`src/rtl/operand_stack16b.sv`:
```
// rtl/operand_stack16b.sv - LIFO operand stack with registered TOS/NOS, full/empty status and sticky over/underflow flag
module operand_stack16b #(
  parameter int WIDTH = 16,
  parameter int DEPTH = 8,
  parameter int PTR_W = $clog2(DEPTH)
) (
  input  logic             clk,
  input  logic             reset,
  input  logic [WIDTH-1:0] din,
  input  logic             push,
  input  logic             pop,
  input  logic             clr_err,
  output logic [WIDTH-1:0] tos,
  output logic [WIDTH-1:0] nos,
  output logic [PTR_W:0]   count,
  output logic             empty,
  output logic             full,
  output logic             err
);

  localparam int CW = PTR_W + 1;
  localparam logic [CW-1:0] CNT_FULL  = CW'(DEPTH);
  localparam logic [CW-1:0] CNT_ONE   = CW'(1);
  localparam logic [CW-1:0] CNT_THREE = CW'(3);

  logic [WIDTH-1:0] mem_q [DEPTH];
  logic [WIDTH-1:0] tos_q, tos_d;
  logic [WIDTH-1:0] nos_q, nos_d;
  logic [CW-1:0]    count_q, count_d;
  logic             err_q, err_d;

  logic             is_empty, is_full, err_set;
  logic             wr_en;
  logic [PTR_W-1:0] wr_idx, top_idx, below_idx;
  logic [WIDTH-1:0] wr_data;

  assign is_empty = (count_q == '0);
  assign is_full  = (count_q == CNT_FULL);
  // Modular index math: count==DEPTH has zero low bits, so minus one lands on DEPTH-1.
  assign top_idx   = count_q[PTR_W-1:0] - PTR_W'(1);
  assign below_idx = count_q[PTR_W-1:0] - PTR_W'(3);

  always_comb begin
    count_d = count_q;
    tos_d   = tos_q;
    nos_d   = nos_q;
    err_set = 1'b0;
    wr_en   = 1'b0;
    wr_idx  = count_q[PTR_W-1:0];
    wr_data = '0;
    case ({push, pop})
      2'b10: begin
        if (is_full) begin
          err_set = 1'b1;
        end else begin
          wr_en   = 1'b1;
          wr_idx  = count_q[PTR_W-1:0];
          wr_data = din;
          count_d = count_q + CNT_ONE;
          tos_d   = din;
          nos_d   = tos_q;
        end
      end
      2'b01: begin
        if (is_empty) begin
          err_set = 1'b1;
        end else begin
          count_d = count_q - CNT_ONE;
          tos_d   = nos_q;
          nos_d   = (count_q >= CNT_THREE) ? mem_q[below_idx] : '0;
        end
      end
      2'b11: begin
        // Replace on an empty stack degrades to a push but never flags an error.
        wr_en   = 1'b1;
        wr_data = din;
        tos_d   = din;
        if (is_empty) begin
          wr_idx  = '0;
          count_d = CNT_ONE;
          nos_d   = '0;
        end else begin
          wr_idx  = top_idx;
        end
      end
      default: begin
      end
    endcase
    if (err_set)      err_d = 1'b1;
    else if (clr_err) err_d = 1'b0;
    else              err_d = err_q;
  end

  always_ff @(posedge clk or negedge reset) begin
    if (!reset) begin
      count_q <= '0;
      tos_q   <= '0;
      nos_q   <= '0;
      err_q   <= 1'b0;
    end else begin
      count_q <= count_d;
      tos_q   <= tos_d;
      nos_q   <= nos_d;
      err_q   <= err_d;
    end
  end

  always_ff @(posedge clk) begin
    if (wr_en) mem_q[wr_idx] <= wr_data;
  end

  assign tos   = tos_q;
  assign nos   = nos_q;
  assign count = count_q;
  assign empty = is_empty;
  assign full  = is_full;
  assign err   = err_q;

endmodule

```
`config.mk`:
```
export PLATFORM = asap7
export DESIGN_NAME = operand_stack16b
export DESIGN_NICKNAME = d
export VERILOG_FILES = /design/src/rtl/operand_stack16b.sv
export SDC_FILE = /design/constraint.sdc
export NUM_CORES = 1
export LEC_CHECK = 0
export BUFFER_PORTS_ARGS = -buffer_cell BUFx2_ASAP7_75t_R
export CAP_MARGIN = 20
export CORE_MARGIN = 1.2
export CORE_UTILIZATION = 60
export CORNER = WC
export CTS_CLUSTER_DIAMETER = 5
export DETAILED_ROUTE_END_ITERATION = 6
export HOLD_SLACK_MARGIN = 5.0
export PLACE_DENSITY = 0.88
export SLEW_MARGIN = 15
export SYNTH_ARGS = -nofsm -noshare
export SYNTH_HDL_FRONTEND = slang
export SYNTH_SLANG_ARGS = --single-unit
```
`constraint.sdc`:
```
# times in ps, capacitances in fF
create_clock -name clk -period 1150 [get_ports clk]
set_input_delay 115 -clock clk [delete_from_list [all_inputs] [get_ports clk]]
set_output_delay 115 -clock clk [all_outputs]
set_load 2 [all_outputs]
```
# After elaboration in Yosys (flattened, before gate mapping)
# Memories as Yosys holds them, arrays and structs flattened.
# Cells that the tools add are included.
[classes]
n_addsub = 4
magnitude_cmp = 1
eq_ne = 7
n_mux = 25
reduce_logical = 5
[op_table]
columns = ["cell", "n"]
rows = [
  ["$mux 16", 7],
  ["$pmux 16 s3", 2],
  ["$pmux 16 s2", 1],
  ["$mux 4", 3],
  ["$pmux 4 s3", 1],
  ["$mux 1", 7],
  ["$mux 3", 2],
  ["$ne 2x2->1 const B", 3],
  ["$add 4x1->4 const B", 1],
  ["$eq 2x2->1 const B", 2],
  ["$eq 4x4->1 const B", 1],
  ["$ge 4x2->1 const B", 1],
  ["$logic_not 4->1", 1],
  ["$pmux 1 s2", 2],
  ["$reduce_and 4->1", 1],
  ["$sub 4x1->4 const B", 1],
  ["$reduce_and 3->1", 1],
  ["$reduce_bool 3->1", 1],
  ["$sub 3x1->3 const B", 1],
  ["$sub 3x2->3 const B", 1],
  ["$eq 2x1->1 const B", 1],
  ["$reduce_bool 2->1", 1],
]
[word_totals]
regBits = 37
ramBits = 128
in_bits = 21
output_inout_bits = 39
wordCells = 47
memories = 1
[mem_list]
columns = ["name", "words", "width", "read_ports", "rd_ports_with_merged_regs", "write_ports", "line", "rtl"]
rows = [
  ["mem_q", 8, 16, 1, 0, 1, "26", "logic [WIDTH-1:0] mem_q [DEPTH];"],
]

# Depth between registers and ports, before layout
# Gate-level depths: netlist (run 1).
[logic_depth]
word_depth = 5
depth_mapped = 10
ltp_nobuf = 8

# Worst setup path before layout (run 1)
# Ideal clock, no wire load.
[synth_path]
path_kind = "input to register"
from = "input port push"
to = "register count_q[2] (netlist: count[2])"
setup_ps = 36.2
t_arrival_ps = 467.6
required_ps = 1113.8
path_slack_ps = 646.2
stages = 10
path_buffers = 2
path_cell_list = "BUFx6f INVx1 AND2x2 INVx1 BUFx2 FAx1 NAND2x1 OA21x2 OA21x2 AOI21x1"
[synth_between]
elab_chain_len = 3
elab_cells_between_ends = 9
cone_classes = "eq/ne: 6; mux: 1; reduce/logical: 2"
[synth_rtl]
columns = ["element", "line", "rtl"]
rows = [
  ["start: declaration", "10", "input logic push,"],
  ["$eq 2x2->1 / $eq 2x1->1 (equally long branches)", "51", "case ({push, pop})"],
  ["$ne 2x2->1 (no line) / $reduce_bool 3->1 (equally long branches)", "--", ""],
  ["$reduce_and 4->1 (no line)", "--", ""],
  ["end signal: assignment", "101", "count_q <= count_d;"],
  ["end: declaration", "29", "logic [CW-1:0] count_q, count_d;"],
]
# Parallel ways exist; a longest one is shown, timed or not.
# A chain may end at the register's enable or synchronous reset.

# Final worst setup path (run 1)
[layout_path]
from = "register count_q[1] (netlist: count[1])"
to = "memory mem_q[3][14]"
[layout_between]
elab_chain_len = 5
elab_cells_between_ends = 11
cone_classes = "add/sub: 1; eq/ne: 1; mux: 8; reduce/logical: 1"
[layout_rtl]
columns = ["element", "line", "rtl"]
rows = [
  ["$eq 4x4->1", "38", "assign is_full = (count_q == CNT_FULL);"],
  ["$mux 1", "53", "if (is_full) begin"],
  ["$pmux 1 s2", "51", ""],
  ["$mux 1", "109", "if (wr_en) mem_q[wr_idx] <= wr_data;"],
  ["$mux 1 (not written as such)", "109", ""],
  ["end: declaration", "26", ""],
]
# Parallel ways exist; a longest one is shown, timed or not.

==> impl_metrics.toml, run 1 <==
[run_status]
run_status = "complete, no violations"

[routing]
detailedRoute.firstPassIterationCount = 4
antenna_left = 0
wl_m3_um = 1220
detailedRoute.firstIterationViolations = 234
drt-m2-wl_um = 872
routed_wire_length_per_instance_um = 2.33
detailroute.via_count = 8383
drt_wl_total_um = 2530
via_to_cell_ratio = 7.70
m4_wirelength_um = 386
drt_drc_violations_left = 0

[worst_setup_path]
timing.rr.start = "count[1]$_DFFE_PN0P_"
worst-r2r-cell-count = 6
setup.worst_path.class = "reg -> reg"
reg_to_reg_critical_path_endpoint = "mem_q[3][14]$_DFFE_PP_"
cp_data_required_time_ps = 1252
crit_path_end_kind = "flop"
regToRegSetupSlack_ps = 429
crit_path_start = "count[1]$_DFFE_PN0P_"
crit_path_end = "mem_q[3][14]$_DFFE_PP_"
start_kind = "flop"
crit_arrival_ps = 823
critPathMaxFanout = 83

[synthesis]
synth_commonest_cells = "183 x NAND2x1_ASAP7_75t_R, 128 x DFFHQNx1_ASAP7_75t_R, 107 x INVx1_ASAP7_75t_R"
syn-instance-count = 943
synth_top_area_share_pct = 31.1
synth_area_leader_cell = "DFFHQNx1_ASAP7_75t_R"
synthMostInstantiatedCell = "NAND2x1_ASAP7_75t_R"
count_of_yosys_warnings_during_synthesis = 1
postSynth.topFlopCell = "DFFHQNx1_ASAP7_75t_R"
synth_cell_type_count = 31
synth.yosys.seq_area_share_pct = 42.8
syn_area_per_cell_um2 = 0.127
async_flop_share_pct = 22.4
synthesis.area_um2 = 120
synth_seq_cells = 165
synth_top_cells_by_area = "DFFHQNx1_ASAP7_75t_R 31%, NAND2x1_ASAP7_75t_R 13%, DFFASRHQNx1_ASAP7_75t_R 12%"

[final_layout]
postLayoutCellArea_um2 = 129
flow.area_growth_from_synthesis_pct = 7.60
design.final.nets = 995
drive_above_1_share_pct = 30.9
diodes = 0
fillers = 936

[floorplanning]
design.portCount = 60
num_rows = 51
initial_utilization_pct = 61.8
core-area_um2 = 194
floorplan.die.height_um = 16.5
chipWidth_um = 16.5
floorplan.die_area_um2 = 273

[placed_design]
placement_stage_cell_area_um2 = 122
detailedPlace.worstSlack_ps = 460
globalplace.congestion = 0.567
dp_hpwl_um = 1650
port_buffers = 59

[clocking]
cts_root_buffer = "BUFx4_ASAP7_75t_R"
path_clk_slew_ps = 24
tritoncts_clock_tree = "done"
cts.sink_count = 165
cts_max_level = 4
insertion_delay_ps = 126
cts-buffers-inserted = 17
cts_resized = 0
ctsLongestPathBuffers = 2
postCtsSetupRepairBufs = 0
cts-hold-fix-buffers = 1

[global_route]
gr-usage-all-layers_pct = 11.1
grt_max_degree = 84
grt_pass1_wl_um = 3930
grt_overflow = 0
grt_pass1_vias = 7407

[timing]
hold_violation_count_in_the_final_report = 0
setup-violations-final = 0
worst_hold_slack_ps = 26.4
grt_setup_unrepaired = "false"
fin_skew_ps = 7.43
slew-limit-headroom_pct = 20.7
clock.fmax_mhz = 1390
min_period_ps = 721
setup_tns_ps = 0
fin_ws_ps = 429
timing_max_transition_violations_final = 0
post-route-period-util_pct = 62.7
tightest_slew_ps = 254

[pwr]
p_leak_nw = 1320
max-vdd-ir-drop_uv = 2490
total_power_consumption_w = 0.000771
power-per-cell-area_mw_per_mm2 = 5970

[hold_path]
worst_hold_path_type = "in -> async"

[job]
maxCapViolations = 0
## state kept, by name (all words and copies together), names as in the netlist
signal,cells
count,4
tos,16
nos,16
mem_q,128
err,1
## final cells by class
type / count / area, µm² / share of cell area, %
Sequential cell: 165 / 51.4 / 39.8
Tap cell: 102 / 2.97 / 2.31
Clock inverter: 3 / 0.496 / 0.384
Tie cell: 37 / 1.62 / 1.25
Multi-Input combinational cell: 570 / 55.6 / 43.1
Clock buffer: 29 / 6.69 / 5.19
Timing Repair Buffer: 74 / 5.47 / 4.24
Inverter: 108 / 4.80 / 3.72
## worst max-delay path, stage by stage, from the launching register on
cell	delay (ps)
DFFASRHQNx1_ASAP7_75t_R	182
BUFx5_ASAP7_75t_R	147
AND4x1_ASAP7_75t_R	83
OAI21x1_ASAP7_75t_R	81
BUFx2_ASAP7_75t_R	99
NAND2x1_ASAP7_75t_R	33
OA21x2_ASAP7_75t_R	37
## power breakdown
group	switching (W)	internal [W]
logic	0.000156	0.000173
clock network	0.0000514	0.0000978
registers	0.0000481	0.000243
total	0.000256	0.000514
## placed cells by master, fill, tap and decap left out, types with 2 or more instances in the layout
cell type / synthesis / final
AND2x2_ASAP7_75t_R: 3 / 3
AND3x1_ASAP7_75t_R: 20 / 20
AND4x1_ASAP7_75t_R: 2 / 2
AO21x1_ASAP7_75t_R: 71 / 68
AO21x2_ASAP7_75t_R: 1 / 4
AO32x1_ASAP7_75t_R: 18 / 18
AOI21x1_ASAP7_75t_R: 18 / 18
BUFx10_ASAP7_75t_R: 0 / 17
BUFx2_ASAP7_75t_R: 62 / 73
BUFx24_ASAP7_75t_R: 0 / 6
BUFx3_ASAP7_75t_R: 29 / 2
BUFx4f_ASAP7_75t_R: 2 / 3
DFFASRHQNx1_ASAP7_75t_R: 37 / 37
DFFHQNx1_ASAP7_75t_R: 128 / 128
INVx1_ASAP7_75t_R: 107 / 105
INVx2_ASAP7_75t_R: 0 / 2
NAND2x1_ASAP7_75t_R: 183 / 183
NOR2x1_ASAP7_75t_R: 18 / 18
OA211x2_ASAP7_75t_R: 82 / 82
OA21x2_ASAP7_75t_R: 100 / 100
OAI21x1_ASAP7_75t_R: 3 / 3
OR2x2_ASAP7_75t_R: 2 / 2
OR3x1_ASAP7_75t_R: 38 / 38
OR4x1_ASAP7_75t_R: 2 / 2
TIEHIx1_ASAP7_75t_R: 1 / 37
XNOR2x2_ASAP7_75t_R: 3 / 3
## layer usage
| metal | GRT usage (%) | vias to the layer above | part of all wire, % |
|---|---|---|---|
| M1 | - | 3134 | - |
| M5 | 2.43 | 2 | 2.1 |
| M7 | 0 | - | 0 |
| M3 | 21.8 | 665 | 48 |
| M2 | 26.0 | 4516 | 34 |
| M4 | 3.76 | 66 | 15 |
| M6 | 0 | 0 | 0.12 |
## worst min-delay path by stage
stage	startpoint	end	slack, ps
after CTS	reset	count[3]$_DFFE_PN0P_	23
after detailed placement	tos[6]$_DFFE_PN0P_	tos[6]$_DFFE_PN0P_	84
after global placement	tos[3]$_DFFE_PN0P_	tos[3]$_DFFE_PN0P_	83
final	reset	count[3]$_DFFE_PN0P_	26
after floorplan	tos[10]$_DFFE_PN0P_	tos[10]$_DFFE_PN0P_	81
after global routing	reset	tos[0]$_DFFE_PN0P_	22
## through the flow
stage / util [%] / std cells
floorplan: - / 979
global route: 66.5 / 1088
finish: 66.5 / 1088
global placement: 62.7 / 1055
detailed placement: 62.7 / 1055
CTS: 66.5 / 1088
## cell families after synthesis
logic type                 Yosys count  synth area share, %
AOI/OAI and AO/OA                  294                 25.7
xor gates and xnor gates             4                0.535
adders and majority gates            1                0.170
buffers and inverters              207                 10.8
DFF                                165                 42.8
other                                1               0.0365
and+or+nand+nor                    271                 20.0
Note: power is estimated with default switching activity, not from simulation.
==> inputs of run 2 (changes only) <==
--- a/config.mk
+++ b/config.mk
@@ -5,15 +5,16 @@
 export SDC_FILE = /design/constraint.sdc
 export NUM_CORES = 1
 export LEC_CHECK = 0
+export ABC_AREA = 1
 export BUFFER_PORTS_ARGS = -buffer_cell BUFx2_ASAP7_75t_R
 export CAP_MARGIN = 20
 export CORE_MARGIN = 1.2
-export CORE_UTILIZATION = 60
+export CORE_UTILIZATION = 56
 export CORNER = WC
 export CTS_CLUSTER_DIAMETER = 5
 export DETAILED_ROUTE_END_ITERATION = 6
 export HOLD_SLACK_MARGIN = 5.0
-export PLACE_DENSITY = 0.88
+export PLACE_DENSITY = 0.86
 export SLEW_MARGIN = 15
 export SYNTH_ARGS = -nofsm -noshare
 export SYNTH_HDL_FRONTEND = slang
==> constraint.sdc (replaced) <==
# times in ps, capacitances in fF
create_clock -name clk -period 658 [get_ports clk]
set_input_delay 65.8 -clock clk [delete_from_list [all_inputs] [get_ports clk]]
set_output_delay 65.8 -clock clk [all_outputs]
set_load 2 [all_outputs]
==> impl_metrics.toml, run 2 <==
[run_status]
run_status = "complete, no violations"

[pwr]
power-per-cell-area_mw_per_mm2 = 9640
total_power_consumption_w = 0.00148
max-vdd-ir-drop_uv = 4880
p_leak_nw = 1510

[final_layout]
drive_above_1_share_pct = 16.6
registers.top_by_ff_count = "mem_q"
diodes = 0
flow.area_growth_from_synthesis_pct = 9.36
final_cell_mix = "274 x OAI21x1_ASAP7_75t_R, 186 x INVx1_ASAP7_75t_R, 128 x DFFHQNx1_ASAP7_75t_R, 99 x BUFx2_ASAP7_75t_R, 70 x NAND2x1_ASAP7_75t_R"
largest_register_ffs = 128
final_common_cell = "OAI21x1_ASAP7_75t_R"
fillers = 1133
design.final.nets = 1187

[synthesis]
synth_cell_type_count = 28
synth_adder_area_share_pct = 0.145
synthMostInstantiatedCell = "OAI21x1_ASAP7_75t_R"
synth_commonest_cells = "274 x OAI21x1_ASAP7_75t_R, 186 x INVx1_ASAP7_75t_R, 128 x DFFHQNx1_ASAP7_75t_R"
synth_area_leader_cell = "DFFHQNx1_ASAP7_75t_R"
syn_area_per_cell_um2 = 0.131
count_of_yosys_warnings_during_synthesis = 1
synth_comb_area_leader = "compound AO/OA/AOI/OAI gates"
synthesis.area_um2 = 140
synth_seq_cells = 165
post_synth_and_or_nand_nor_area_fraction_pct = 18.9
async_flop_share_pct = 22.4
synth.yosys.seq_area_share_pct = 36.6
syn-instance-count = 1068
postSynth.topFlopCell = "DFFHQNx1_ASAP7_75t_R"
synth_top_cells_by_area = "DFFHQNx1_ASAP7_75t_R 27%, OAI21x1_ASAP7_75t_R 23%, DFFASRHQNx1_ASAP7_75t_R 10%"
synth_compound_gate_area_share_pct = 33.2
synth_top_area_share_pct = 26.6
synth_xor_xnor_area_share_pct = 0.343

[clocking]
tritoncts_clock_tree = "done"
cts_root_buffer = "BUFx4_ASAP7_75t_R"
cts.sink_count = 165
ctsLongestPathBuffers = 2
path_clk_slew_ps = 25
insertion_delay_ps = 127
postCtsSetupRepairBufs = 0
cts-buffers-inserted = 17
cts_max_level = 4

[global_route]
grt_overflow = 0
grt_max_degree = 38
grt_pass1_wl_um = 4340
gr-usage-all-layers_pct = 10.0
grt_pass1_vias = 8490

[worst_setup_path]
start_kind = "flop"
cp_data_required_time_ps = 592
crit_buf_inv = 4
crit_arrival_ps = 525
critical_path.top_delay_family = "buffers and inverters"
setup.worst_path.class = "reg -> out"
slowest_stage = "DFFASRHQNx1_ASAP7_75t_R"
timing.critical_path.slowest_cell_delay_ps = 136
path_cells = "BUFx2, INVx3, BUFx2, BUFx2"
crit_path_end_kind = "primary output"
crit_top_cell = "BUFx2_ASAP7_75t_R"
critPathMaxFanout = 13

[floorplanning]
chipWidth_um = 18.2
core-area_um2 = 247
floorplan.die_area_um2 = 332
initial_utilization_pct = 56.8
floorplan.die.height_um = 18.2
design.portCount = 60
num_rows = 58

[routing]
detailedRoute.firstIterationViolations = 178
detailedRoute.firstPassIterationCount = 3
antenna_left = 0
drt_drc_violations_left = 0
via_to_cell_ratio = 7.40
detailroute.via_count = 9581
drt_wl_total_um = 2680
routed_wire_length_per_instance_um = 2.07

[placed_design]
globalplace.congestion = 0.554
port_buffers = 59
dp_hpwl_um = 1910

[job]
maxCapViolations = 0

[timing]
worst_hold_slack_ps = 18.8
grt_setup_unrepaired = "false"
min_period_ps = 591
setup-violations-final = 0
post-route-period-util_pct = 89.8
slew-limit-headroom_pct = 29.0
timing_max_transition_violations_final = 0
hold_violation_count_in_the_final_report = 0
fin_skew_ps = 8.59
tightest_slew_ps = 227
setup_tns_ps = 0
clock.fmax_mhz = 1690

[hold_path]
worst_hold_path_type = "in -> async"
run 2: cell count changes in the layout (fill, tap and decap cells not counted), sizes merged, moves of 19 or more:
cell   previous run  this run
OAI21             3       274
AO21             72        33
AOI22             0        32
INV             110       206
OR3              38         0
AND3             20         1
OA21            100         0
BUF             103       134
NOR2             18        55
AOI21            18        53
OA211            82         0
NAND3             1        54
NAND2           184        84
run 2: logic make-up (layout without fill, tap and decap cells):
| kind of cell | Yosys count | after routing |
|---|---|---|
| AO/OA/AOI/OAI | 398 | 398 |
| flip-flops | 165 | 165 |
| buffers and inverters | 268 | 342 |
| other | 1 | 37 |
| adder cells (fa/ha/maj) | 1 | 1 |
| XOR/XNOR | 3 | 3 |
| AND/OR/NAND/NOR | 232 | 232 |
run 2: worst reg2reg max path: stages (launching register included):
cell                     delay (ps)
DFFASRHQNx1_ASAP7_75t_R         136
BUFx2_ASAP7_75t_R                80
NOR2x2_ASAP7_75t_R               44
BUFx3_ASAP7_75t_R               121
NAND2x1_ASAP7_75t_R              45
NAND2x1_ASAP7_75t_R              33
NOR2x1_ASAP7_75t_R               25
AOI21x1_ASAP7_75t_R              26
NAND2x1_ASAP7_75t_R              25
AOI21x1_ASAP7_75t_R              19
run 2: final timing paths:
check | from | endpoint | slack [ps] | cells past startpoint
min in group clk | pop | count[3]$_DFFE_PN0P_ | 20 | 5
worst min-delay path | reset | nos[8]$_DFFE_PN0P_ | 19 | 4
max in group asynchronous | reset | count[0]$_DFFE_PN0P_ | 564 | 4
worst min register to register | mem_q[1][3]$_DFFE_PP_ | mem_q[1][3]$_DFFE_PP_ | 92 | 3
worst max register to register | count[1]$_DFFE_PN0P_ | nos[3]$_DFFE_PN0P_ | 71 | 9
worst max-delay path | count[1]$_DFFE_PN0P_ | count[1] | 67 | 4
run 2: final cells by class:
class | count | area [µm²] | share of cell area, %
multi-input combinational | 634 | 73.7 | 48.0
sequential | 165 | 51.4 | 33.5
inverter | 199 | 8.97 | 5.84
timing repair buffer | 111 | 8.35 | 5.45
clock buffer | 23 | 4.71 | 3.07
tap | 116 | 3.38 | 2.20
tie | 37 | 1.62 | 1.05
clock inverter | 9 | 1.34 | 0.874
run 2: per-stage QoR:
| stage | std cells | instance area [µm²] | util, % | setup slack (ps) |
|---|---|---|---|---|
| floorplan | 1104 | 142 | - | 159 |
| global placement | 1238 | 146 | 59.0 | 81.8 |
| detailed placement | 1238 | 146 | 59.0 | 81.5 |
| CTS | 1293 | 153 | 62.1 | 68.7 |
| global route | 1294 | 153 | 62.1 | 49.3 |
| finish | 1294 | 153 | 62.1 | 67.3 |
run 2: power by group:
group	switching [W]	internal (W)	leakage [nW]
registers	0.0000481	0.000429	465
clock network	0.0000941	0.000124	113
logic	0.000528	0.000254	927
run 2: per-layer routing:
metal | GRT usage [%] | share of wire, % | wire [µm]
M7 | 0 | 0 | 0
M6 | 0 | 0 | 0
M4 | 1.82 | 10 | 273
M2 | 24.6 | 38 | 1030
M5 | 1.66 | 1.3 | 36
M3 | 20.6 | 50 | 1340
run 2: repair_timing:
item / 4_1_cts / 5_1_grt
resized for setup: 0 / 0
hold endpoints to repair: 41 / 1
hold buffers: 23 / 1
==> inputs of run 3 (changes only) <==
==> constraint.sdc (replaced) <==
# times in ps, capacitances in fF
create_clock -name clk -period 480 [get_ports clk]
set_input_delay 48 -clock clk [delete_from_list [all_inputs] [get_ports clk]]
set_output_delay 48 -clock clk [all_outputs]
set_load 2 [all_outputs]
==> impl_metrics.toml, run 3 (synthesis results as in run 2) <==
[worst_setup_path]
critical_path.top_delay_family = "simple AND/OR/NAND/NOR gates"
crit_path_end_kind = "flop"
crit_arrival_ps = 566
critPathMaxFanout = 13
regToRegSetupSlack_ps = 9
worst-r2r-cell-count = 9
setup.worst_path.class = "reg -> reg"
path_cells = "INVx4, NOR2x1, AND2x2, AOI21x1, NAND2x1, INVx2, NAND2x2, BUFx6f, OAI21x1"
cp_data_required_time_ps = 575
start_kind = "flop"
slowest_stage = "DFFASRHQNx1_ASAP7_75t_R"
crit_buf_inv = 3
reg_to_reg_critical_path_endpoint = "mem_q[5][3]$_DFFE_PP_"
timing.rr.start = "count[2]$_DFFE_PN0P_"
timing.critical_path.slowest_cell_delay_ps = 124

[routing]
drt_drc_violations_left = 0
via_to_cell_ratio = 7.23
detailroute.via_count = 9648
detailedRoute.firstIterationViolations = 202
antenna_left = 0
detailedRoute.firstPassIterationCount = 4
drt_wl_total_um = 2740
routed_wire_length_per_instance_um = 2.05

[placed_design]
port_buffers = 59
dp_hpwl_um = 1920
placement_stage_cell_area_um2 = 149
globalplace.congestion = 0.564

[clocking]
cts_root_buffer = "BUFx4_ASAP7_75t_R"
path_clk_slew_ps = 26
cts_max_level = 4
insertion_delay_ps = 126
ctsLongestPathBuffers = 2
cts-buffers-inserted = 17
tritoncts_clock_tree = "done"
cts.sink_count = 165

[timing]
fin_skew_ps = 9.08
timing_max_transition_violations_final = 0
setup-violations-final = 0
hold_violation_count_in_the_final_report = 0
post-route-period-util_pct = 98.1
setup_tns_ps = 0
clock.fmax_mhz = 2120
tightest_slew_ps = 181
min_period_ps = 471
slew-limit-headroom_pct = 43.4

[global_route]
grt_pass1_vias = 8634
gr-usage-all-layers_pct = 10.2
grt_max_degree = 37
grt_overflow = 0
grt_pass1_wl_um = 4350

[final_layout]
registers.top_by_ff_count = "mem_q"
diodes = 0
drive_above_1_share_pct = 19.8
design.final.nets = 1228
final_common_cell = "OAI21x1_ASAP7_75t_R"
postLayoutCellArea_um2 = 158
final_cell_mix = "274 x OAI21x1_ASAP7_75t_R, 185 x INVx1_ASAP7_75t_R, 128 x DFFHQNx1_ASAP7_75t_R, 112 x BUFx2_ASAP7_75t_R, 69 x NAND2x1_ASAP7_75t_R"
largest_register_ffs = 128
flow.area_growth_from_synthesis_pct = 12.9
utilization_pct = 64.2

[floorplanning]
chipWidth_um = 18.2
floorplan.die_area_um2 = 332
design.portCount = 60
core-area_um2 = 247
floorplan.die.height_um = 18.2
initial_utilization_pct = 56.8
num_rows = 58

[hold_path]
timing.hold.worst.start = "din[6]"
hold-path-cell-count = 4
worst_hold_path_type = "in -> reg"
holdPathEnd = "tos[6]$_DFFE_PN0P_"

[pwr]
p_leak_nw = 1620
total_power_consumption_w = 0.00209
max-vdd-ir-drop_uv = 6360
power-per-cell-area_mw_per_mm2 = 13200

[job]
maxCapViolations = 0

[run_status]
run_status = "complete, no violations"
run 3: worst min-delay path: cells and delay by family:
| kind | cells | cell delay [ps] |
|---|---|---|
| buf+inv | 2 | 52 |
| compound gates | 2 | 59 |
run 3: worst max path at each step:
stage	end	slack [ps]	depth (start not counted)	startpoint
after global routing	mem_q[4][7]$_DFFE_PP_	-1	9	count[2]$_DFFE_PN0P_
after global placement	count[0]$_DFFE_PN0P_	2	6	count[1]$_DFFE_PN0P_
after detailed placement	count[0]$_DFFE_PN0P_	-8	6	count[1]$_DFFE_PN0P_
after floorplan	mem_q[6][1]$_DFFE_PP_	-5	11	count[1]$_DFFE_PN0P_
after CTS	count[3]$_DFFE_PN0P_	5	9	count[0]$_DFFE_PN0P_
final	mem_q[5][3]$_DFFE_PP_	9	9	count[2]$_DFFE_PN0P_
run 3: layer usage:
layer / GRT usage (%) / wire (µm) / vias to the layer above
M7: 0 / 0 / -
M5: 1.87 / 33 / 0
M3: 20.5 / 1360 / 651
M4: 2.20 / 337 / 44
M6: 0 / 0 / 0
M1: - / - / 3690
M2: 25.1 / 1010 / 5263
run 3: where the power goes:
part | leakage (nW) | internal (W) | switching, W
sequential | 465 | 0.000588 | 0.0000592
clock | 116 | 0.000173 | 0.000129
combinational | 1040 | 0.000389 | 0.000750
run 3: repair_timing:
action                                  CTS  global route
endpoints found under the hold margin    42             3
endpoints found under the setup margin  114            86
setup buffers                             1            10
resized for setup                         0             8
hold buffers                             28             3
pin swaps                                 0             4
run 3: layout make-up:
class,count,area [µm²]
Clock buffer,23,4.80
Clock inverter,9,1.15
Fill cell,1076,88.5
Inverter,199,9.00
Multi-Input combinational cell,634,73.9
Sequential cell,165,51.4
Tap cell,116,3.38
Tie cell,37,1.62
Timing Repair Buffer,152,13.2
run 3: metrics by stage:
stage | hold slack, ps | setup slack (ps) | cells
after global placement | 65.0 | 1.98 | 1261
after CTS | 5.97 | 5.30 | 1322
after floorplan | 19.8 | -5.36 | 1104
after detailed placement | 66.7 | -7.98 | 1261
final | 9.36 | 9.13 | 1335
after global routing | 5.19 | -0.976 | 1335
